File: config.mk
export PLATFORM = asap7
export DESIGN_NAME = mem_stage_flat
export DESIGN_NICKNAME = d
export VERILOG_FILES = /design/src/rtl/mem_stage_pkg.sv /design/src/rtl/mem_stage_if.sv /design/src/rtl/mem_stage_dmem_access_fsm.sv /design/src/rtl/mem_stage.sv /design/src/flat_wrapper.sv
export SDC_FILE = /design/constraint.sdc
export NUM_CORES = 1
export LEC_CHECK = 0
export BUFFER_PORTS_ARGS = -buffer_cell BUFx2_ASAP7_75t_R
export CORE_UTILIZATION = 54
export CORNER = TC
export CTS_CLUSTER_SIZE = 20
export DETAILED_ROUTE_END_ITERATION = 10
export PLACE_DENSITY = 0.87
export SKIP_LAST_GASP = 1
export SYNTH_ARGS = -nofsm -noshare
export SYNTH_HDL_FRONTEND = slang
export SYNTH_SLANG_ARGS = --single-unit
File: constraint.sdc
# times in ps, capacitances in fF
create_clock -name clk -period 420 [get_ports clk]
set_input_delay 84 -clock clk [delete_from_list [all_inputs] [get_ports clk]]
set_output_delay 84 -clock clk [all_outputs]
set_load 1 [all_outputs]
File: src/rtl/mem_stage_pkg.sv
// Shared CPU definitions for the MEM stage: FSM state encoding and ack-timeout default.
package mem_stage_pkg;

    typedef enum logic [1:0] {
        StIdle   = 2'd0,
        StAccess = 2'd1,
        StResp   = 2'd2
    } mem_state_e;

    localparam int unsigned AckTimeoutDefault = 8;
    localparam int unsigned CntWidth          = 4;

endpackage

File: src/rtl/mem_stage_if.sv
// Pipeline-side, data-memory and writeback signals of the MEM stage.
interface mem_stage_if;

    logic [15:0] mem_alu_result;
    logic [15:0] mem_rs2_data;
    logic [3:0]  mem_rd;
    logic        mem_reg_write;
    logic        mem_mem_read;
    logic        mem_mem_write;
    logic        mem_mem_to_reg;
    logic        mem_branch;
    logic        mem_branch_ne;
    logic        mem_zero;
    logic [15:0] mem_branch_target;

    logic        dmem_req;
    logic        dmem_we;
    logic [15:0] dmem_addr;
    logic [15:0] dmem_wdata;
    logic [15:0] dmem_rdata;
    logic        dmem_ack;

    logic        stall_mem;
    logic        pc_sel;
    logic [15:0] pc_target;
    logic        flush_mem;
    logic [15:0] wb_result;
    logic [3:0]  wb_rd;
    logic        wb_reg_write;
    logic        mem_fault;

    // Stage side
    modport slave (
        input  mem_alu_result, mem_rs2_data, mem_rd, mem_reg_write, mem_mem_read,
        input  mem_mem_write, mem_mem_to_reg, mem_branch, mem_branch_ne, mem_zero,
        input  mem_branch_target, dmem_rdata, dmem_ack,
        output dmem_req, dmem_we, dmem_addr, dmem_wdata, stall_mem, pc_sel, pc_target,
        output flush_mem, wb_result, wb_rd, wb_reg_write, mem_fault
    );

    // Pipeline / memory side
    modport master (
        output mem_alu_result, mem_rs2_data, mem_rd, mem_reg_write, mem_mem_read,
        output mem_mem_write, mem_mem_to_reg, mem_branch, mem_branch_ne, mem_zero,
        output mem_branch_target, dmem_rdata, dmem_ack,
        input  dmem_req, dmem_we, dmem_addr, dmem_wdata, stall_mem, pc_sel, pc_target,
        input  flush_mem, wb_result, wb_rd, wb_reg_write, mem_fault
    );

endinterface

File: src/rtl/mem_stage_dmem_access_fsm.sv
// Data-memory access sequencer: IDLE/ACCESS/RESP FSM, ack-wait counter and load buffer.
module dmem_access_fsm
    import mem_stage_pkg::*;
#(
    parameter int unsigned AckTimeout = AckTimeoutDefault
) (
    input  logic        clk,
    input  logic        rst,
    input  logic        access_i,
    input  logic        dmem_ack_i,
    input  logic [15:0] dmem_rdata_i,
    output mem_state_e  state_o,
    output logic        stall_o,
    output logic        dmem_req_o,
    output logic [15:0] load_buf_o,
    output logic        fault_o
);

    localparam logic [CntWidth-1:0] CntLast = CntWidth'(AckTimeout - 1);

    mem_state_e          state_q, state_d;
    logic [CntWidth-1:0] cnt_q, cnt_d;
    logic [15:0]         buf_q, buf_d;
    logic                fault_q, fault_d;

    always_comb begin
        state_d = state_q;
        cnt_d   = cnt_q;
        buf_d   = buf_q;
        fault_d = fault_q;
        case (state_q)
            StIdle: begin
                if (access_i) begin
                    state_d = StAccess;
                    cnt_d   = '0;
                end
            end
            StAccess: begin
                // Ack wins over a coincident timeout
                if (dmem_ack_i) begin
                    state_d = StResp;
                    buf_d   = dmem_rdata_i;
                    cnt_d   = '0;
                end else if (cnt_q == CntLast) begin
                    state_d = StResp;
                    buf_d   = '0;
                    cnt_d   = '0;
                    fault_d = 1'b1;
                end else begin
                    cnt_d = cnt_q + 1'b1;
                end
            end
            StResp:  state_d = StIdle;
            default: state_d = StIdle;
        endcase
    end

    always_ff @(posedge clk or negedge rst) begin
        if (!rst) begin
            state_q <= StIdle;
            cnt_q   <= '0;
            buf_q   <= '0;
            fault_q <= 1'b0;
        end else begin
            state_q <= state_d;
            cnt_q   <= cnt_d;
            buf_q   <= buf_d;
            fault_q <= fault_d;
        end
    end

    assign state_o    = state_q;
    assign stall_o    = ((state_q == StIdle) && access_i) || (state_q == StAccess);
    assign dmem_req_o = (state_q == StAccess);
    assign load_buf_o = buf_q;
    assign fault_o    = fault_q;

endmodule

File: src/rtl/mem_stage.sv
// MEM pipeline stage: drives data memory via the access FSM, resolves branches, owns the WB register.
module mem_stage
    import mem_stage_pkg::*;
#(
    parameter int unsigned ACK_TIMEOUT = AckTimeoutDefault
) (
    input logic       clk,
    input logic       rst,
    mem_stage_if.slave bus
);

    mem_state_e  state;
    logic [15:0] load_buf;
    logic        access;
    logic        is_branch;
    logic        taken;

    logic [15:0] wb_result_q, wb_result_d;
    logic [3:0]  wb_rd_q, wb_rd_d;
    logic        wb_rw_q, wb_rw_d;

    assign access    = bus.mem_mem_read | bus.mem_mem_write;
    assign is_branch = bus.mem_branch | bus.mem_branch_ne;
    assign taken     = (bus.mem_branch & bus.mem_zero) | (bus.mem_branch_ne & ~bus.mem_zero);

    dmem_access_fsm #(
        .AckTimeout (ACK_TIMEOUT)
    ) u_fsm (
        .clk          (clk),
        .rst          (rst),
        .access_i     (access),
        .dmem_ack_i   (bus.dmem_ack),
        .dmem_rdata_i (bus.dmem_rdata),
        .state_o      (state),
        .stall_o      (bus.stall_mem),
        .dmem_req_o   (bus.dmem_req),
        .load_buf_o   (load_buf),
        .fault_o      (bus.mem_fault)
    );

    // Request fields come straight from the stalled EX2/MEM register
    assign bus.dmem_we    = bus.mem_mem_write;
    assign bus.dmem_addr  = bus.mem_alu_result;
    assign bus.dmem_wdata = bus.mem_rs2_data;

    assign bus.pc_sel    = taken & (state == StIdle);
    assign bus.pc_target = bus.mem_branch_target;
    assign bus.flush_mem = bus.pc_sel;

    always_comb begin
        wb_result_d = wb_result_q;
        wb_rd_d     = wb_rd_q;
        wb_rw_d     = 1'b0;
        case (state)
            StIdle: begin
                if (!access) begin
                    wb_result_d = bus.mem_alu_result;
                    wb_rd_d     = bus.mem_rd;
                    wb_rw_d     = bus.mem_reg_write & ~is_branch;
                end
            end
            StResp: begin
                wb_result_d = bus.mem_mem_to_reg ? load_buf : bus.mem_alu_result;
                wb_rd_d     = bus.mem_rd;
                // Any write (including read+write) never commits to the register file
                wb_rw_d     = bus.mem_reg_write & ~bus.mem_mem_write & ~is_branch;
            end
            default: wb_rw_d = 1'b0;
        endcase
    end

    always_ff @(posedge clk or negedge rst) begin
        if (!rst) begin
            wb_result_q <= '0;
            wb_rd_q     <= '0;
            wb_rw_q     <= 1'b0;
        end else begin
            wb_result_q <= wb_result_d;
            wb_rd_q     <= wb_rd_d;
            wb_rw_q     <= wb_rw_d;
        end
    end

    assign bus.wb_result    = wb_result_q;
    assign bus.wb_rd        = wb_rd_q;
    assign bus.wb_reg_write = wb_rw_q;

endmodule

File: src/flat_wrapper.sv
// flat-port wrapper written by rule: the top's interface ports become plain ports
module mem_stage_flat import mem_stage_pkg::*;
#(
    parameter int unsigned ACK_TIMEOUT = AckTimeoutDefault
)
  (clk, rst, bus_mem_alu_result, bus_mem_rs2_data, bus_mem_rd, bus_mem_reg_write, bus_mem_mem_read, bus_mem_mem_write, bus_mem_mem_to_reg, bus_mem_branch, bus_mem_branch_ne, bus_mem_zero, bus_mem_branch_target, bus_dmem_rdata, bus_dmem_ack, bus_dmem_req, bus_dmem_we, bus_dmem_addr, bus_dmem_wdata, bus_stall_mem, bus_pc_sel, bus_pc_target, bus_flush_mem, bus_wb_result, bus_wb_rd, bus_wb_reg_write, bus_mem_fault);
  mem_stage_if bus_i ();
  input logic clk;
  input logic rst;
  input wire logic [$bits(bus_i.mem_alu_result)-1:0] bus_mem_alu_result;
  input wire logic [$bits(bus_i.mem_rs2_data)-1:0] bus_mem_rs2_data;
  input wire logic [$bits(bus_i.mem_rd)-1:0] bus_mem_rd;
  input wire logic [$bits(bus_i.mem_reg_write)-1:0] bus_mem_reg_write;
  input wire logic [$bits(bus_i.mem_mem_read)-1:0] bus_mem_mem_read;
  input wire logic [$bits(bus_i.mem_mem_write)-1:0] bus_mem_mem_write;
  input wire logic [$bits(bus_i.mem_mem_to_reg)-1:0] bus_mem_mem_to_reg;
  input wire logic [$bits(bus_i.mem_branch)-1:0] bus_mem_branch;
  input wire logic [$bits(bus_i.mem_branch_ne)-1:0] bus_mem_branch_ne;
  input wire logic [$bits(bus_i.mem_zero)-1:0] bus_mem_zero;
  input wire logic [$bits(bus_i.mem_branch_target)-1:0] bus_mem_branch_target;
  input wire logic [$bits(bus_i.dmem_rdata)-1:0] bus_dmem_rdata;
  input wire logic [$bits(bus_i.dmem_ack)-1:0] bus_dmem_ack;
  output wire logic [$bits(bus_i.dmem_req)-1:0] bus_dmem_req;
  output wire logic [$bits(bus_i.dmem_we)-1:0] bus_dmem_we;
  output wire logic [$bits(bus_i.dmem_addr)-1:0] bus_dmem_addr;
  output wire logic [$bits(bus_i.dmem_wdata)-1:0] bus_dmem_wdata;
  output wire logic [$bits(bus_i.stall_mem)-1:0] bus_stall_mem;
  output wire logic [$bits(bus_i.pc_sel)-1:0] bus_pc_sel;
  output wire logic [$bits(bus_i.pc_target)-1:0] bus_pc_target;
  output wire logic [$bits(bus_i.flush_mem)-1:0] bus_flush_mem;
  output wire logic [$bits(bus_i.wb_result)-1:0] bus_wb_result;
  output wire logic [$bits(bus_i.wb_rd)-1:0] bus_wb_rd;
  output wire logic [$bits(bus_i.wb_reg_write)-1:0] bus_wb_reg_write;
  output wire logic [$bits(bus_i.mem_fault)-1:0] bus_mem_fault;
  assign bus_i.mem_alu_result = bus_mem_alu_result;
  assign bus_i.mem_rs2_data = bus_mem_rs2_data;
  assign bus_i.mem_rd = bus_mem_rd;
  assign bus_i.mem_reg_write = bus_mem_reg_write;
  assign bus_i.mem_mem_read = bus_mem_mem_read;
  assign bus_i.mem_mem_write = bus_mem_mem_write;
  assign bus_i.mem_mem_to_reg = bus_mem_mem_to_reg;
  assign bus_i.mem_branch = bus_mem_branch;
  assign bus_i.mem_branch_ne = bus_mem_branch_ne;
  assign bus_i.mem_zero = bus_mem_zero;
  assign bus_i.mem_branch_target = bus_mem_branch_target;
  assign bus_i.dmem_rdata = bus_dmem_rdata;
  assign bus_i.dmem_ack = bus_dmem_ack;
  assign bus_dmem_req = bus_i.dmem_req;
  assign bus_dmem_we = bus_i.dmem_we;
  assign bus_dmem_addr = bus_i.dmem_addr;
  assign bus_dmem_wdata = bus_i.dmem_wdata;
  assign bus_stall_mem = bus_i.stall_mem;
  assign bus_pc_sel = bus_i.pc_sel;
  assign bus_pc_target = bus_i.pc_target;
  assign bus_flush_mem = bus_i.flush_mem;
  assign bus_wb_result = bus_i.wb_result;
  assign bus_wb_rd = bus_i.wb_rd;
  assign bus_wb_reg_write = bus_i.wb_reg_write;
  assign bus_mem_fault = bus_i.mem_fault;
  mem_stage #(.ACK_TIMEOUT(ACK_TIMEOUT)) u_core (.clk(clk), .rst(rst), .bus(bus_i));
endmodule
==> qor.csv, run 1 <==
metric,value,unit
Yosys top cell area share,35.4,%
YS warnings,1,
layout cell share with drive strength beyond 1,42.3,%
most frequent cells in the layout,"94 x BUFx2, 46 x INVx1, 44 x DFFASRHQNx1, 44 x TIEHIx1, 34 x OA21x2",
Post-CTS Setup Bufs,0,
FP Rows,34,
Slew headroom,35.0,%
Yosys cell types,26,
CTS tree,built,
Final Hold Viols,0,
Die Width,11.3,um
CP arrival,386,ps
GR Overflow Total,0,
Power Density,12900,nW/um^2
final wirelength,943,um
mean routed wirelength per cell,1.92,um
post-CTS sizing,0,
fillcell total,450,
Max clock buf depth,2,
CORE AREA,85.3,um^2
CTS root buffer,BUFx2,
post-DP HPWL,709,um
Hold Path Class,in -> reg,
Global Route Usage Sum,8.98,%
Reg2Reg Depth,3,
WP data required,460,ps
# H-tree levels,2,
#FFs+latches synth,44,
fraction of the cycle the final worst path needs,82.5,%
Syn Inst Count,358,
FMAX,2.89,GHz
vias in the first global route,3230,
Antenna Nets Post-Route,0,
register area share after synthesis,35.4,%
"top cells by area, synth","DFFASRHQNx1 35%, OA31x2 15%, BUFx2 11%, OA21x2 7.4%, AO21x1 4.5%",
# port buffers,88,
largest area contributor in the netlist,DFFASRHQNx1,
total CTS buffers,5,
Initial Utilization,55.3,%
via count,3351,
WHS Path Cells,3,
Worst Setup End Kind,flop,
Syn Std Cell Area,47.2,um^2
CP Class,reg -> reg,
maximum vdd drop,3350,uV
setup_tns,0,ps
Area Overhead vs Synth,10.6,%
I/O pin total,153,
CTS hold repair buffers,0,
number of detailed-route iterations in the first pass,3,
largest net degree at the start of global routing,45,
DR DRC count,0,
Max Cap Viol,0,
fin nets,500,
1st-iter DRT viols,97,
Static Leak,32.3,nW
final setup vio count,0,
CP Max Fanout,22,
run status,finished clean,
Die H,11.3,um
Antenna Cells,0,
vias per cell,6.82,
RSZ-0062 raised after global routing,false,
clock slew seen by the registers of the worst setup and hold paths,41,ps
"Slew Viols, Final",0,
post-layout util,61.2,%
Setup crit start kind,flop,
first-pass GRT wire length,1.49,mm
syn_area_per_cell,0.132,um^2
GPL Wtd Cong,0.535,
crit path time final,347,ps
Worst Max-Slew Pin Slew,208,ps
Die ar.,129,um^2
worst skew pair latency,56,ps
Worst Skew,5.48,ps
CTS Sinks,44,
"most common cell after layout, fill and taps aside",BUFx2,
state kept, by name, indices dropped and copies added, names as in the netlist:
signal and flops:
u_core.bus.wb_reg_write 1, u_core.bus.wb_result 16, u_core.u_fsm.state_o 2, u_core.u_fsm.fault_o 1
u_core.u_fsm.load_buf_o 16, u_core.bus.wb_rd 4, u_core.u_fsm.cnt_q 4
power by group:
group | internal (mW) | leakage [nW] | switching [mW] | total [mW]
logic | 0.192 | 23.7 | 0.178 | 0.370
registers | 0.202 | 7.87 | 0.0350 | 0.237
clock network | 0.0254 | 0.793 | 0.0410 | 0.0664
total | 0.419 | 32.3 | 0.254 | 0.674
cell type report:
type,count,area (um^2),area share [%]
Multi-Input combinational cell,186,21.9,42.0
Sequential cell,44,16.7,32.0
Timing Repair Buffer,93,6.85,13.1
Inverter,48,2.13,4.08
Tap cell,68,1.98,3.80
Tie cell,44,1.92,3.69
Clock buffer,7,0.642,1.23
Clock inverter,1,0.0729,0.140
worst max-delay path: stages, from the launching register on:
cell and delay [ps]:
DFFASRHQNx1 104, OAI21x1 83, NAND2x2 83, OA31x2 52
layer usage:
| metal | routed length, um | GRT usage, % | part of all wire [%] | vias to the layer above |
|---|---|---|---|---|
| M3 | 458 | 17.8 | 49 | 251 |
| M2 | 293 | 19.2 | 31 | 1730 |
| M7 | 0 | 0 | 0 | - |
| M5 | 57 | 3.06 | 6.0 | 18 |
| M1 | - | - | - | 1247 |
| M4 | 129 | 3.82 | 14 | 105 |
| M6 | 3 | 0.460 | 0.32 | 0 |
synthesized netlist by cell type (all sizes together):
master     number
AND2            6
AND3           22
AND4           18
AND5            2
AO21           24
AO221           2
AO31            1
AOI21           1
AOI211          1
BUF            79
DFFASRHQN      44
INV            48
NAND2           2
NOR2           20
OA21           34
OA31           32
OAI21           1
OR2             1
OR3            18
OR4             1
TIEHI           1
path summary, 6_finish.rpt:
path	start	to	slack, ps
max	u_core.u_fsm.state_o[1]	u_core.bus.wb_result[0]	73
max in group asynchronous	rst	u_core.u_fsm.load_buf_o[3]	316
min	bus_mem_reg_write	u_core.bus.wb_reg_write	37
min in group asynchronous	rst	u_core.u_fsm.load_buf_o[1]	54
min reg2reg	u_core.u_fsm.fault_o	u_core.u_fsm.fault_o	66
max reg2reg	u_core.u_fsm.state_o[1]	u_core.bus.wb_result[0]	73
cells by family after synthesis:
group	count (synthesis)	share of synthesized area [%]
AO/OA/AOI/OAI	96	28.6
flip-flops	44	35.4
AND/OR/NAND/NOR	90	17.8
buffers and inverters	127	18.1
other	1	0.0927
metrics by stage:
| stage | hold WS, ps | power (mW) | setup slack, ps | cell area, um^2 | instances |
|---|---|---|---|---|---|
| after floorplan | 62.8 | 0.561 | 172 | 49.0 | 401 |
| after global placement | 67.6 | 0.601 | 93.2 | 51.5 | 483 |
| after detailed placement | 68.6 | 0.611 | 82.9 | 51.5 | 483 |
| after CTS | 37.9 | 0.674 | 77.0 | 52.2 | 491 |
| after global routing | 36.2 | 0.699 | 58.7 | 52.2 | 491 |
| final | 37.3 | 0.674 | 73.4 | 52.2 | 491 |
Note: power is estimated with default switching activity, not from simulation.
==> run 2: changes to the inputs <==
CORE_UTILIZATION = 45   (was 54)
PLACE_DENSITY = 0.77   (was 0.87)
clock period = 300 ps   (was 420 ps; I/O delays follow)
==> run 2 against run 1 <==
Against the previous run: count of clock-buffer cells in the layout stayed put; combinational power increased by 46%; utilization fell by 9.1 points; hold slack worse by 24 ps; critical path type is now reg -> out; first-iteration DRC count down 41%; worst setup slack got worse by 60 ps; critical path depth stayed put; largest power group unchanged.
==> qor.csv, run 2 (synthesis gave the netlist of run 1 again) <==
metric,value,unit
run status,finished clean,
"Slew Viols, Final",0,
CTS hold repair buffers,0,
Die H,12.2,um
fin nets,508,
FP Rows,37,
Final Hold Viols,0,
vias per cell,6.60,
switching share of power,37.3,%
Max clock buf depth,2,
CP arrival,227,ps
fin cells,505,
Worst path slowest cell,DFFASRHQNx1,
GR Overflow Total,0,
crit path time final,287,ps
Worst Setup End Kind,output port,
Die ar.,150,um^2
vias in the first global route,3153,
Post-CTS Setup Bufs,4,
DR DRC count,0,
total CTS buffers,5,
Static Leak,33.5,nW
Hold Path Class,in -> reg,
I/O pin total,153,
final setup vio count,0,
Antenna Cells,0,
reg2reg end,u_core.bus.wb_result[1],
"worst slack, placed",55.4,ps
final wirelength,928,um
Reg2Reg Depth,6,
setup ws final,13.4,ps
footprint of the multi-input gates,21.9,um^2
number of detailed-route iterations in the first pass,3,
GPL Wtd Cong,0.539,
"most common cell after layout, fill and taps aside",BUFx2,
fraction of the cycle the final worst path needs,95.5,%
CTS tree,built,
largest net degree at the start of global routing,45,
1st-iter DRT viols,57,
CTS root buffer,BUFx2,
WP data required,240,ps
Setup crit start kind,flop,
CP Class,reg -> out,
DP Cell Count,493,
setup_tns,0,ps
# port buffers,88,
via count,3334,
CP Max Fanout,18,
Worst Setup SP,u_core.u_fsm.state_o[1],
CORE AREA,102,um^2
fillcell total,560,
CTS Sinks,44,
Seq pwr share,34.1,%
Max Cap Viol,0,
most frequent cells in the layout,"94 x BUFx2, 46 x INVx1, 44 x DFFASRHQNx1, 44 x TIEHIx1, 34 x OA21x2",
# H-tree levels,2,
FMAX,3.49,GHz
Power Density,18000,nW/um^2
worst skew pair latency,56,ps
Slew headroom,36.0,%
Worst Skew,5.99,ps
layout cell share with drive strength beyond 1,43.4,%
Worst Max-Slew Pin Slew,205,ps
CP Cell Sequence,"BUFx3, AND2x2, BUFx2",
post-DP HPWL,698,um
Initial Utilization,46.3,%
Clock Power Share,9.4,%
Int Power,0.599,mW
post-CTS sizing,0,
sw power,0.357,mW
RSZ-0062 raised after global routing,false,
mean routed wirelength per cell,1.84,um
Area Overhead vs Synth,12.7,%
critical path capture point,bus_dmem_req,
Antenna Nets Post-Route,0,
maximum vdd drop,5260,uV
Die Width,12.2,um
RR Startpoint,u_core.u_fsm.state_o[0],
clock slew seen by the registers of the worst setup and hold paths,43,ps
Reg2Reg Setup Slack,35,ps
Global Route Usage Sum,7.54,%
register area,16.7,um^2
Max stage delay on crit path,79,ps
Comb power frac,56.5,%
first-pass GRT wire length,1.49,mm
-- run 2: cell count changes in the layout (fill, tap and decap cells not counted), sizes merged --
| cell | change |
|---|---|
| BUF | +8 |
-- run 2: layout make-up --
type | count | area share [%]
Sequential cell | 44 | 31.4
Clock inverter | 1 | 0.165
Timing Repair Buffer | 101 | 14.4
Tap cell | 74 | 4.06
Clock buffer | 7 | 1.15
Inverter | 48 | 4.01
Tie cell | 44 | 3.62
Multi-Input combinational cell | 186 | 41.2
-- run 2: worst min path at each step --
stage                               startpoint                       to  cells after the start
final                        bus_mem_reg_write  u_core.bus.wb_reg_write                      3
after global routing         bus_mem_reg_write  u_core.bus.wb_reg_write                      3
after CTS                    bus_mem_reg_write  u_core.bus.wb_reg_write                      3
after detailed placement  u_core.u_fsm.fault_o     u_core.u_fsm.fault_o                      2
after global placement    u_core.u_fsm.fault_o     u_core.u_fsm.fault_o                      2
after floorplan                            rst      u_core.bus.wb_rd[0]                      0
-- run 2: power groups by stage --
stage          clock (mW)  combinational, mW  sequential, mW
3_3_place_gp            0              0.517           0.335
5_1_grt            0.0961              0.566           0.330
2_1_floorplan           0              0.459           0.326
4_1_cts            0.0907              0.541           0.326
3_5_place_dp            0              0.524           0.337
6_report           0.0899              0.540           0.326
-- run 2: critical path, delay by kind of cell (launching register included) --
family	cells	cell delay, ps
DFF	1	79
and+or+nand+nor	1	31
buffers and inverters	2	60
-- run 2: per-layer routing --
layer	vias to the layer above	global-route usage (%)	routed length (um)
M4	101	2.59	94
M1	1263	-	-
M2	1735	17.1	341
M5	10	2.54	53
M3	225	14.6	438
M7	-	0	0
M6	0	0.212	1
-- run 2: through the flow --
stage          area [um^2]  total power, mW  hold WS [ps]  utilization [%]
3_5_place_dp          52.1            0.861          68.2             51.1
5_1_grt               53.1            0.992          11.5             52.1
4_1_cts               53.1            0.958          13.6             52.1
6_report              53.1            0.956          13.2             52.1
3_3_place_gp          52.1            0.852          68.2             51.1
2_1_floorplan         49.0            0.785          38.8                -
